===== src/rtl/led_fader_pkg.sv =====
// led_fader_pkg: shared constants and helpers for the LED fader.
// Optional feature macro: LED_FADER_GAMMA_EN (square-law duty curve).
package led_fader_pkg;

   localparam int unsigned LED_COUNT        = 4;
   localparam int unsigned DEF_PWM_BITS     = 8;
   localparam int unsigned DEF_DECAY_PERIOD = 65536;
   localparam int unsigned DEF_DECAY_STEP   = 8;

   // Full-brightness level for a given level width.
   function automatic int unsigned level_max(input int unsigned width);
      return (32'd1 << width) - 32'd1;
   endfunction

endpackage


===== src/rtl/led_fader_channel.sv =====
// led_fader_channel: one LED's brightness level, duty mapping and PWM output.
// Optional feature macro: LED_FADER_GAMMA_EN selects a square-law duty curve.
module led_fader_channel
   import led_fader_pkg::*;
#(
   parameter int unsigned PWM_BITS   = DEF_PWM_BITS,
   parameter int unsigned DECAY_STEP = DEF_DECAY_STEP
) (
   input  logic                clk_in,
   input  logic                rst_in,
   input  logic                data_in,
   input  logic                tick,
   input  logic [PWM_BITS-1:0] pwm_cnt,
   output logic                led_out
);

   localparam logic [PWM_BITS-1:0] MAX = PWM_BITS'(level_max(PWM_BITS));

   logic [PWM_BITS-1:0] level;
   logic [PWM_BITS-1:0] duty;

`ifdef LED_FADER_GAMMA_EN
   logic [2*PWM_BITS-1:0] level_sq;

   // Square-law curve: keep the upper half of level^2.
   always_comb begin
      level_sq = {{PWM_BITS{1'b0}}, level} * {{PWM_BITS{1'b0}}, level};
      duty     = level_sq[2*PWM_BITS-1:PWM_BITS];
   end
`else
   // Linear curve: duty tracks level directly.
   always_comb begin
      duty = level;
   end
`endif

   // Level: a lit input pins full brightness; otherwise saturating decay on tick.
   always_ff @(posedge clk_in) begin
      if (rst_in) begin
         level <= '0;
      end else if (data_in) begin
         level <= MAX;
      end else if (tick) begin
         if (32'(level) > DECAY_STEP)
            level <= level - PWM_BITS'(DECAY_STEP);
         else
            level <= '0;
      end
   end

   // Registered PWM compare; MAX forces solid on so there is no off cycle per period.
   always_ff @(posedge clk_in) begin
      if (rst_in)
         led_out <= 1'b0;
      else
         led_out <= (level == MAX) || (pwm_cnt < duty);
   end

endmodule


===== src/rtl/led_fader.sv =====
// led_fader: per-LED PWM with a linearly decaying trail behind the lit LED.
// Shared PWM phase and decay tick counters feed LED_COUNT independent channels.
// Optional feature macro: LED_FADER_GAMMA_EN (square-law duty curve in channels).
module led_fader
   import led_fader_pkg::*;
#(
   parameter int unsigned PWM_BITS     = DEF_PWM_BITS,
   parameter int unsigned DECAY_PERIOD = DEF_DECAY_PERIOD,
   parameter int unsigned DECAY_STEP   = DEF_DECAY_STEP
) (
   input  logic                 clk_in,
   input  logic                 rst_in,
   input  logic [LED_COUNT-1:0] data_in,
   output logic [LED_COUNT-1:0] led_out
);

   // A period of 1 still needs a 1-bit counter; it simply never leaves 0.
   localparam int unsigned    TW        = (DECAY_PERIOD > 1) ? $clog2(DECAY_PERIOD) : 1;
   localparam logic [TW-1:0]  TICK_LAST = TW'(DECAY_PERIOD - 1);

   logic [PWM_BITS-1:0] pwm_cnt;
   logic [TW-1:0]       tick_cnt;
   logic                tick;

   assign tick = (tick_cnt == TICK_LAST);

   // Free-running PWM phase and decay prescaler, both restarted by reset.
   always_ff @(posedge clk_in) begin
      if (rst_in) begin
         pwm_cnt  <= '0;
         tick_cnt <= '0;
      end else begin
         pwm_cnt  <= pwm_cnt + 1'b1;
         tick_cnt <= tick ? '0 : tick_cnt + 1'b1;
      end
   end

   for (genvar i = 0; i < LED_COUNT; i++) begin : g_ch
      led_fader_channel #(
         .PWM_BITS   (PWM_BITS),
         .DECAY_STEP (DECAY_STEP)
      ) u_ch (
         .clk_in  (clk_in),
         .rst_in  (rst_in),
         .data_in (data_in[i]),
         .tick    (tick),
         .pwm_cnt (pwm_cnt),
         .led_out (led_out[i])
      );
   end

endmodule

===== config.mk =====
export PLATFORM = ihp-sg13g2
export DESIGN_NAME = led_fader
export DESIGN_NICKNAME = d
export VERILOG_FILES = /design/src/rtl/led_fader_pkg.sv /design/src/rtl/led_fader_channel.sv /design/src/rtl/led_fader.sv
export SDC_FILE = /design/constraint.sdc
export NUM_CORES = 1
export LEC_CHECK = 0
export BUFFER_PORTS_ARGS = -buffer_cell sg13g2_buf_2
export CORE_MARGIN = 18
export CORE_UTILIZATION = 40
export CTS_CLUSTER_DIAMETER = 100
export DETAILED_ROUTE_END_ITERATION = 12
export GPL_ROUTABILITY_DRIVEN = 0
export SETUP_SLACK_MARGIN = 0.2
export SLEW_MARGIN = 40
export SYNTH_ARGS = -nofsm -noshare
export SYNTH_HDL_FRONTEND = slang
export SYNTH_SLANG_ARGS = --single-unit

===== constraint.sdc =====
create_clock -name clk_in -period 1.3 [get_ports clk_in]
set_input_delay 0.26 -clock clk_in [delete_from_list [all_inputs] [get_ports clk_in]]
set_output_delay 0.26 -clock clk_in [all_outputs]
set_load 0.02 [all_outputs]

* Word level (Yosys, flattened, before mapping) *
Index checks and enable logic that the tools add are counted.

operators by class
  add/sub/neg operators = 6
  order comparisons = 8
  equal/unequal tests = 5
  muxes and demuxes = 12
  reductions and logical operators = 9

operators by type and width
  operator                                                                          count
  8-bit 2-to-1 mux                                                                  12
  8-bit equality test (second input constant)                                       4
  8-bit by 4-bit greater-than comparator with 1-bit output (second input constant)  4
  8-bit < comparator                                                                4
  8-bit by 4-bit subtractor with 8-bit output (second input constant)               4
  16-bit by 1-bit adder with 16-bit output (second input constant)                  1
  16-bit equality test (second input constant)                                      1
  8-bit by 1-bit adder with 8-bit output (second input constant)                    1
  2-bit nonzero test                                                                4
  1-bit logical OR                                                                  4
  2-bit OR reduction                                                                1

storage, ports and cells
  flip-flop bits (word level) = 60
  input port bits = 6
  output and inout port bits = 4
  logic and storage cells = 50

* Depth between registers and ports, before layout *
Gate-level depths: netlist of the first run.

  word-level depth = 4
  depth in mapped cells = 9
  mapped depth without buffers = 6

* Modules after synthesis *
Synthesis of the first run repeated with hierarchy kept, for this count alone.

unflattened totals
  cell total of the unflattened synthesis = 340
  area, all modules = 5401.3 um^2

by module, submodules not included
  module             times used  cells an instance  area an instance (um^2)  seq. area each (um^2)
  led_fader_channel  4           54                 800.1                    342.9
  led_fader          1           124                2200.9                   1175.7

* Worst setup path before layout of the first run *
OpenSTA, ideal clock, no wires.

  path kind = reg-to-reg
  start point = reg tick_cnt[0]
  end point = reg tick_cnt[14]
  library setup time = 122 ps
  arrival = 1180 ps
  required time = 1178 ps
  setup slack = -2 ps
  stages on the path, launching flop included = 9
  buffers on the path = 2
  period minus slack after synthesis = 1302 ps
  path through = dfrbpq_1 and4_1 buf_8 and3_1 buf_4 and3_2 nand3_1 nor2_2 mux2_1

between the ends
  word-level cells in the longest chain between the ends = 2
  elaborated cells between the ends (all ways) = 3
  classes of those cells = 1 x add/sub; 1 x eq/ne; 1 x reduce/logical

RTL lines
  element                                                                           line             text
  from (decl)                                                                       led_fader.sv:22  logic [TW-1:0] tick_cnt;
  from (signal assigned)                                                            led_fader.sv:34  tick_cnt <= tick ? '0 : tick_cnt + 1'b1;
  branches (longest 2 deep; another with 16-bit by 1-bit adder with 16-bit output)  --

Several ways; the timed one is not identified.
A chain may end at the register's enable or synchronous reset.

* Worst setup path after layout of the first run *
  start point = reg tick_cnt[9]
  end point = reg g_ch[2].u_ch.level[5]

between the ends
  word-level cells in the longest chain between the ends = 2

RTL lines
  element                       line                     text
  16-bit equality test          led_fader.sv:25          assign tick = (tick_cnt == TICK_LAST);
  2-bit nonzero test (no line)  --
  to (signal assigned)          led_fader_channel.sv:45  level <= level - PWM_BITS'(DECAY_STEP);
  to (decl)                     led_fader_channel.sv:19  logic [PWM_BITS-1:0] level;

Every way passes these cells.

==> results of run 1 <==
[per-stage QoR]
step	worst slack [ns]	std cells	TNS, ns	hold slack, ns
after floorplan	0.04580	398	0	0.2585
after global placement	-0.02952	430	-0.07939	0.2757
after detailed placement	-0.04045	430	-0.1278	0.2786
after CTS	0.01466	458	0	0.1747
after global routing	-0.06737	472	-0.6049	0.1700
final	-0.003723	472	-0.003723	0.1887
[cell families (layout without fill, tap and decap cells)]
logic type             count (synthesis)  after routing  share of synthesized area (%)
AO/OA/AOI/OAI                         58             58                          10.63
AND/OR/NAND/NOR                      169            169                          29.62
XOR/XNOR                              21             21                          5.617
flip-flops                            52             52                          46.94
other                                  1             52                         0.1337
multiplexers                           4              4                          1.337
buffers and inverters                 42            116                          5.717
[critical path: stages, from the launching register on]
cell and delay, ns:
dfrbpq_2 0.19, and4_1 0.17, nand4_1 0.12, buf_1 0.10, or3_2 0.18, buf_8 0.10, nor3_2 0.07, mux2_1 0.18
a21oi_1 0.07
[power groups by stage]
stage	Clock, mW	Combinational (mW)	Sequential, mW
2_1_floorplan	0	0.180	2.29
3_3_place_gp	0	0.228	2.31
3_5_place_dp	0	0.232	2.31
4_1_cts	0.693	0.251	2.28
5_1_grt	0.748	0.307	2.29
6_report	0.661	0.274	2.28
[sequential cells by signal (all words and copies together) (netlist names)]
| name | count |
|---|---|
| g_ch.u_ch.led_out | 4 |
| tick_cnt | 16 |
| g_ch.u_ch.duty | 24 |
| pwm_cnt | 8 |
[area by class of cell]
class                           count  share of cell area (%)
Multi-Input combinational cell    252                   40.47
Inverter                           20                   1.606
Timing Repair Buffer               80                   11.91
Tie cell                           52                   5.567
Clock buffer                       12                   2.248
Clock inverter                      4                  0.3212
Sequential cell                    52                   37.87
[placed cells by master, fill, tap and decap left out, drive strengths merged, types with 12 or more instances in the layout]
cell type | Yosys | final
a21oi | 32 | 32
buf | 22 | 92
dfrbpq | 52 | 52
inv | 20 | 24
nand2 | 17 | 17
nand2b | 15 | 15
nand3 | 16 | 16
nor2 | 46 | 46
nor2b | 12 | 12
nor3 | 20 | 20
o21ai | 14 | 14
tiehi | 1 | 52
[per-layer routing]
layer	wire (um)	global-route usage [%]	share of wire (%)	vias to the layer above
Metal1	-	-	-	1430
Metal2	5458	15.25	58	1135
Metal3	3590	7.880	38	45
Metal4	286	0.2159	3.1	2
Metal5	37	0	0.39	-
[path summary, 6_finish.rpt]
check                                                    endpoint  slack [ns]  depth (start not counted)
worst max-delay path            g_ch[2].u_ch.duty[5]$_SDFFE_PP0P_      -0.004                          8
worst min-delay path            g_ch[2].u_ch.duty[1]$_SDFFE_PP0P_        0.19                          3
worst max register to register  g_ch[2].u_ch.duty[5]$_SDFFE_PP0P_      -0.004                          8
worst min register to register              pwm_cnt[0]$_SDFF_PP0_        0.29                          1
[timing repair]
item                                    in CTS  in global routing
setup buffers                               12                 14
endpoints found under the setup margin      39                 43
gates resized for setup                     40                 23
pin swaps                                   33                 25
==> key figures, run 1 <==
Run status
  • Outcome: finished with violations
  • Failing checks: negative setup slack

Placement
  • Cell Area, Placed: between 6000 and 7000 um2
  • Port Buffer Count: 9
  • DP HPWL: approximately 6800 um

Power
  • Max VDD drop: around 3.6 mV
  • Seq pwr share: 71.0%
  • PD cells: 474.7 nW/um2
  • Clk pwr share: between 20% and 30%
  • Int Power: 2.643 mW
  • NetSw: 574.4 uW
  • Sw Ratio: 17.85%
  • Pleak: ~430 nW
  • Comb power frac: under 10%
  • Overall power: 3.218 mW

Yosys
  • Netlist cell types: 36
  • Yosys Warn Count: 1
  • Most common cell in the netlist: dfrbpq_1
  • Ranking of synthesized cells by area: dfrbpq_1 47%, nor2_1 6.0%, a21oi_1 5.3%
  • Area leader, netlist: dfrbpq_1
  • Sequential cell area fraction in the yosys report: between 40% and 50%
  • Syn avg cell area: around 16 um2
  • Cell Area, Synth: 5427 um2
  • Most used flip-flop cell after synthesis: dfrbpq_1
  • Top post-synthesis cells by count: 52 x dfrbpq_1, 45 x nor2_1, 32 x a21oi_1
  • Cells after Synth: ~350
  • Synth top area share: between 40 and 50%
  • Flops & latches, synth: 52

Critical path
  • Worst Path Arrival: ~1.4 ns
  • Worst setup startpoint: tick_cnt[9]$_SDFF_PP0_
  • Startpoint types: register
  • Worst EP required: about 1.4 ns
  • Crit end category: register
  • WS Path Type: reg -> reg
  • Worst r2r src: tick_cnt[9]$_SDFF_PP0_
  • Critical Path Fanout Max: 6

Drt
  • Total DRC errors in the routed layout: 0
  • Via count: 2612
  • Routed vias/inst: around 5.5
  • Detail Route Antenna Nets: 0
  • Post-Route WL: roughly 9400 um
  • DR pass1 iterations: 4
  • Avg WL per Cell: between 15 and 20 um
  • DR iter-0 viols: between 200 and 250

Timing
  • Final Setup Violations: 1
  • Period utilization: 100.3%
  • Max Clock Skew: 0.01218 ns
  • Slew Limit Fails: 0
  • Slew at the pin closest to its max-slew limit: between 0.2 and 0.3 ns
  • Fin. Hold Viols: 0
  • Min Tclk post-route: 1.304 ns
  • Rel. slew slack: 88.38%
  • Max-fanout violation count: 0
  • RSZ-0062 raised after global routing: yes
  • Max Freq: between 0.7 and 0.8 GHz
  • Final WS setup: -0.003723 ns

Floorplanning
  • # IOs: 10
  • Num rows: 30
  • # Taps: 0
  • Initial Util: between 40% and 50%
  • Area of the die: between 20000 and 25000 um2
  • Core area: 13170 um2
  • Die X: 152.5 um
  • Die H: between 150 and 200 um

Cells and area
  • Multi-input gate area in the final layout: roughly 2700 um2
  • Sequential Area: between 2000 and 3000 um2
  • Nets: roughly 470
  • Fin area: slightly below 7000 um2
  • Area Overhead vs Synth: 24.91%
  • Fin util: about half
  • Layout cell share with drive strength beyond 1: ~22%
  • Antenna diode count: 0
  • Final-layout fill cell count: roughly 760

Global routing
  • Vias in the first global route: between 2000 and 3000
  • Congestion Overflow GR: 0
  • Tot GR Track Use: 5.598%
  • Largest net degree at the start of global routing: 9
  • First-pass GRT wire length: 15420 um
  • Initial antenna violation count: 0

CTS
  • CTS Hold Buffers Added: 0
  • CTS tree: built
  • CTS Buffer Depth: 2
  • Sink Count: 52
  • CTS buffer count: 9
  • Clock root buffer: buf_4
  • Clock Latency Late Sink: 0.24 ns
  • Clk pin slew, worst setup/hold paths: approximately 0.060 ns
  • H-tree depth: 3

Run
  • Max-cap violations: 0

Hold path
  • Hold Crit Start: data_in[2]
  • HP Class: in -> reg
No activity file was read; power rests on OpenSTA's default activity.
==> inputs of run 2 (changes only) <==
CORE_UTILIZATION = 55   (was 40)
CTS_BUF_LIST = sg13g2_buf_16   (was unset)
PLACE_DENSITY = 0.77   (was unset)
SKIP_CTS_REPAIR_TIMING = 1   (was unset)
==> key figures, run 2 (synthesized netlist as in run 1, its figures left out) <==
Cells and area
  • Antenna diode count: 0 (unchanged)
  • Fin util: 71.02% (+20 points)
  • Fin area: 6902 um2 (+1.8%)
  • Layout cell share with drive strength beyond 1: 22.49% (+0.88 points)
  • Max FFs per register: 24 (unchanged)
  • Area Overhead vs Synth: 27.18%
  • Nets: 460 (-2.7%)
  • Most common cell after layout, fill and taps aside: tiehi
  • Highest-count cells in the layout ignoring fill and taps: 52 x tiehi, 41 x dfrbpq_1, 38 x buf_1, 31 x nor2_1, 26 x inv_1

Timing
  • RSZ-0062 raised after global routing: yes
  • Fin. Hold Viols: 0 (unchanged)
  • Period utilization: 103.3% (+3.0 points)
  • Min Tclk post-route: 1.343 ns (+0.03913 ns)
  • Final WS setup: -0.04286 ns (-0.03913 ns)
  • Max-fanout violation count: 0 (unchanged)
  • Max Clock Skew: 0.003566 ns (-0.008616 ns)
  • Rel. slew slack: 88.87% (+0.49 points)
  • Slew at the pin closest to its max-slew limit: 0.2790 ns (-0.01240 ns)
  • Final Setup Violations: 6 (+5)
  • Setup TNS: -0.07597 ns (-0.07224 ns)
  • Slew Limit Fails: 0 (unchanged)
  • Max Freq: 0.7447 GHz (-2.9%)

CTS
  • CTS buffer count: 9 (unchanged)
  • Clock Latency Late Sink: 0.16 ns (-0.08 ns)
  • H-tree depth: 3 (unchanged)
  • Clock root buffer: buf_16
  • Clk pin slew, worst setup/hold paths: 0.02 ns (-0.04 ns)
  • CTS tree: built
  • Sink Count: 52 (unchanged)
  • CTS Buffer Depth: 2 (unchanged)

Placement
  • Cell Area, Placed: 6055 um2 (-0.21%)
  • DP HPWL: 6711 um (-0.72%)
  • Port Buffer Count: 9 (unchanged)

Power
  • Pleak: 226.2 nW (-48%)
  • PD cells: 588.9 nW/um2 (+24%)
  • Max VDD drop: 10.61 mV (+200%)
  • Overall power: 4.065 mW (+26%)

Global routing
  • Vias in the first global route: 2499 (-3.8%)
  • Largest net degree at the start of global routing: 9 (unchanged)
  • Congestion Overflow GR: 0 (unchanged)
  • Tot GR Track Use: 7.046% (+1.4 points)
  • Initial antenna violation count: 0 (unchanged)
  • First-pass GRT wire length: 14650 um (-4.9%)

Floorplanning
  • Area of the die: 18310 um2 (-21%)
  • Die X: 135.3 um (-11%)
  • Core area: 9718 um2 (-26%)
  • # IOs: 10 (unchanged)
  • Num rows: 26 (-13%)
  • # Taps: 0 (unchanged)
  • Die H: 135.3 um (-11%)
  • Initial Util: 55.84% (+15 points)

Critical path
  • WS Path Type: reg -> reg
  • Worst EP required: 1.34 ns (-0.08 ns)
  • Worst Path Arrival: 1.38 ns (-0.04 ns)
  • Crit end category: register
  • Critical Path Fanout Max: 8 (+2)
  • Startpoint types: register

Drt
  • Total DRC errors in the routed layout: 0 (unchanged)
  • Via count: 2667 (+2.1%)
  • DR pass1 iterations: 4 (unchanged)
  • Routed vias/inst: 5.823 (+5.2%)
  • Post-Route WL: 9287 um (-0.92%)
  • Avg WL per Cell: 20.28 um (+2.1%)
  • Detail Route Antenna Nets: 0 (unchanged)
  • DR iter-0 viols: 239 (+16%)

Run status
  • Outcome: finished with violations
  • Failing checks: negative setup slack

Run
  • Max-cap violations: 0 (unchanged)

Hold path
  • HP Class: in -> reg
## run 2: cell types whose count changed in the layout (fill, tap and decap cells not counted), moves of 2 or more
cell     previous run  this run
inv_1              24        26
buf_1              53        38
a21oi_1            24        21
a21oi_2             8        11
buf_2              19        21
nor3_2             12         9
nor3_1              8        11
buf_4              10         0
buf_16              1         9
## run 2: stage by stage
step                      std cells  hold slack (ns)  worst slack (ns)
after floorplan                 398           0.2585           0.04580
after global placement          426           0.2715           0.01492
after detailed placement        426           0.2749          -0.01365
after CTS                       441           0.2587          -0.01946
after global routing            458           0.2643          -0.08200
final                           458           0.2738          -0.04286
## run 2: cell type report
type	count	area, um2
fillers	422	2816
multi-input cells	252	2752
flip-flops and latches	52	2567
repair buffers	67	655.0
clock buffers	9	408.2
tie cells	52	377.4
inverters	20	108.9
clock inverters	6	32.66
## run 2: worst max-delay path: stages (launching register included)
cell and delay, ns:
dfrbpq_2 0.19, and4_1 0.17, nand4_1 0.12, buf_2 0.11
buf_2 0.08, buf_8 0.07, nor2_2 0.10, buf_8 0.12
nand4_1 0.09, nand3_1 0.07, nor2b_1 0.10
## run 2: path summary, 6_finish.rpt
path / startpoint / end / slack, ns / cells past startpoint
worst max register to register: tick_cnt[9]$_SDFF_PP0_ / g_ch[1].u_ch.duty[4]$_SDFFE_PP0P_ / -0.04 / 10
worst min register to register: pwm_cnt[0]$_SDFF_PP0_ / pwm_cnt[0]$_SDFF_PP0_ / 0.29 / 1
worst min-delay path: data_in[2] / g_ch[2].u_ch.duty[1]$_SDFFE_PP0P_ / 0.27 / 3
worst max-delay path: tick_cnt[9]$_SDFF_PP0_ / g_ch[1].u_ch.duty[4]$_SDFFE_PP0P_ / -0.04 / 10
## run 2: where the power goes
part           internal (mW)  switching [mW]
combinational          0.107           0.152
clock                   1.02           0.485
sequential              2.25          0.0523
## run 2: per-layer routing
| metal | GRT usage, % | vias to the layer above | wire (um) |
|---|---|---|---|
| Metal1 | - | 1401 | - |
| Metal2 | 20.44 | 1181 | 5518 |
| Metal3 | 9.086 | 83 | 3357 |
| Metal4 | 0.07813 | 2 | 410 |
| Metal5 | 0 | - | 1 |
==> inputs of run 3 (changes only) <==
TNS_END_PERCENT = 20   (was unset)
==> key figures, run 3 (synthesized netlist as in run 1, its figures left out) <==
Run status
  • Outcome: finished with violations
  • Failing checks: negative setup slack

Cells and area
  • Area Overhead vs Synth: 20.93%
  • Layout cell share with drive strength beyond 1: 11.80% (-11 points)
  • Antenna diode count: 0 (unchanged)
  • Highest-count cells in the layout ignoring fill and taps: 52 x tiehi, 48 x dfrbpq_1, 44 x nor2_1, 39 x buf_1, 29 x a21oi_1
  • Nets: 450 (-2.2%)
  • Max FFs per register: 24 (unchanged)
  • Most common cell after layout, fill and taps aside: tiehi

Critical path
  • Worst path top cell family by delay: simple AND/OR/NAND/NOR gates
  • Reg-to-reg critical path endpoint: g_ch[0].u_ch.duty[6]$_SDFFE_PP0P_
  • Crit-path max cell delay: 0.31 ns (+0.12 ns)
  • Crit end category: register
  • Critical Path Fanout Max: 7 (-1)
  • Startpoint types: register
  • Worst EP required: 1.34 ns (about the same)
  • Worst path slowest cell: or3_2
  • WS Path Type: reg -> reg
  • Worst r2r src: tick_cnt[0]$_SDFF_PP0_
  • Worst reg2reg path depth: 7 (-3)
  • R2r setup slk: -0.06 ns (-0.02 ns)
  • Worst path cell trace: and4_2 -> nand4_1 -> or3_2 -> buf_2 -> nor3_2 -> a221oi_1 -> nor2_1
  • Crit path buf inv count: 1 (-3)
  • Worst Path Arrival: 1.40 ns (+0.02 ns)

Power
  • Max VDD drop: 11.18 mV (+5.4%)
  • PD cells: 615.8 nW/um2 (+4.6%)
  • Pleak: 233.5 nW (+3.2%)
  • Overall power: 4.041 mW (-0.58%)

Drt
  • Total DRC errors in the routed layout: 0 (unchanged)
  • DR iter-0 viols: 196 (-18%)
  • DR pass1 iterations: 4 (unchanged)
  • Post-Route WL: 9016 um (-2.9%)
  • Avg WL per Cell: 20.08 um (-0.97%)
  • Detail Route Antenna Nets: 0 (unchanged)
  • Via count: 2600 (-2.5%)
  • Routed vias/inst: 5.791 (-0.56%)

Timing
  • Max Freq: 0.7354 GHz (-1.2%)
  • Period utilization: 104.6% (+1.3 points)
  • Max Clock Skew: 0.003612 ns (+0.00004651 ns)
  • Slew at the pin closest to its max-slew limit: 0.2440 ns (-0.03505 ns)
  • Rel. slew slack: 90.27% (+1.4 points)
  • Slew Limit Fails: 0 (unchanged)
  • Final Setup Violations: 7 (+1)
  • Max-fanout violation count: 0 (unchanged)
  • Min Tclk post-route: 1.360 ns (+0.01695 ns)
  • Final WS setup: -0.05981 ns (-0.01695 ns)
  • Setup TNS: -0.2516 ns (-0.1756 ns)
  • Fin. Hold Viols: 0 (unchanged)
  • RSZ-0062 raised after global routing: yes

CTS
  • Clock root buffer: buf_16
  • Clk pin slew, worst setup/hold paths: 0.02 ns (about the same)
  • CTS tree: built
  • CTS buffer count: 9 (unchanged)
  • H-tree depth: 3 (unchanged)
  • Clock Latency Late Sink: 0.16 ns (about the same)
  • CTS Buffer Depth: 2 (unchanged)
  • Sink Count: 52 (unchanged)

Global routing
  • Vias in the first global route: 2500 (+0.040%)
  • First-pass GRT wire length: 15160 um (+3.5%)
  • Largest net degree at the start of global routing: 9 (unchanged)
  • Tot GR Track Use: 7.419% (+0.37 points)
  • Congestion Overflow GR: 0 (unchanged)
  • Initial antenna violation count: 0 (unchanged)

Run
  • Max-cap violations: 0 (unchanged)

Floorplanning
  • Die X: 135.3 um (unchanged)
  • Die H: 135.3 um (unchanged)
  • Core area: 9718 um2 (unchanged)
  • Num rows: 26 (unchanged)
  • Initial Util: 55.84% (unchanged)
  • # Taps: 0 (unchanged)
  • # IOs: 10 (unchanged)
  • Area of the die: 18310 um2 (unchanged)

Hold path
  • Worst hold endpoint: g_ch[0].u_ch.duty[1]$_SDFFE_PP0P_
  • Hold Path Cell Cnt: 3 (unchanged)
  • HP Class: in -> reg
  • Hold Crit Start: data_in[0]

Placement
  • Pre-CTS setup slack: -0.08305 ns (-0.06940 ns)
  • DP HPWL: 6764 um (+0.80%)
  • Port Buffer Count: 9 (unchanged)
-- run 3: changes by cell type in the layout (fill, tap and decap cells not counted), sizes merged --
| cell | before | now |
|---|---|---|
| inv | 26 | 27 |
| buf | 76 | 66 |
-- run 3: metal layers --
metal   up-vias  routed length, um  global-route usage (%)
Metal1     1392                  -                       -
Metal2     1122               5175                   21.35
Metal3       86               3309                   9.521
Metal4        0                531                  0.3125
Metal5        -                  0                       0
-- run 3: how the worst max path moves through the flow --
stage                                        end  depth (start not counted)              startpoint  slack (ns)
2_1_floorplan            tick_cnt[14]$_SDFF_PP0_                          8  tick_cnt[1]$_SDFF_PP0_        0.04
3_3_place_gp   g_ch[2].u_ch.duty[6]$_SDFFE_PP0P_                          7  tick_cnt[3]$_SDFF_PP0_       -0.05
3_5_place_dp   g_ch[2].u_ch.duty[6]$_SDFFE_PP0P_                          7  tick_cnt[3]$_SDFF_PP0_       -0.08
4_1_cts        g_ch[2].u_ch.duty[6]$_SDFFE_PP0P_                          7  tick_cnt[3]$_SDFF_PP0_       -0.13
5_1_grt        g_ch[0].u_ch.duty[6]$_SDFFE_PP0P_                          7  tick_cnt[0]$_SDFF_PP0_       -0.10
6_report       g_ch[0].u_ch.duty[6]$_SDFFE_PP0P_                          7  tick_cnt[0]$_SDFF_PP0_       -0.06
-- run 3: power by group --
| group | internal (mW) | switching, mW |
|---|---|---|
| Sequential | 2.24 | 0.0504 |
| Clock | 1.02 | 0.487 |
| Combinational | 0.0964 | 0.141 |
| Total | 3.36 | 0.678 |
-- run 3: final cells by class --
type | instances | area [um2]
fillers | 472 | 3155
flip-flops and latches | 52 | 2555
multi-input cells | 252 | 2604
inverters | 20 | 108.9
clock inverters | 7 | 38.10
repair buffers | 57 | 471.7
tie cells | 52 | 377.4
clock buffers | 9 | 408.2
-- run 3: tightest hold or removal path: stages --
cell	delay, ns
buf_2	0.07
a21oi_1	0.04
nor2_1	0.03
-- run 3: through the flow --
stage                     utilization [%]  std cells  cell area, um2  hold WS [ns]
after floorplan                         -        398            5810        0.2585
after global placement              62.19        431            6044        0.3074
after detailed placement            62.19        431            6044        0.3151
after CTS                           66.78        447            6490        0.2578
after global routing                67.53        449            6563        0.2721
final                               67.53        449            6563        0.2699
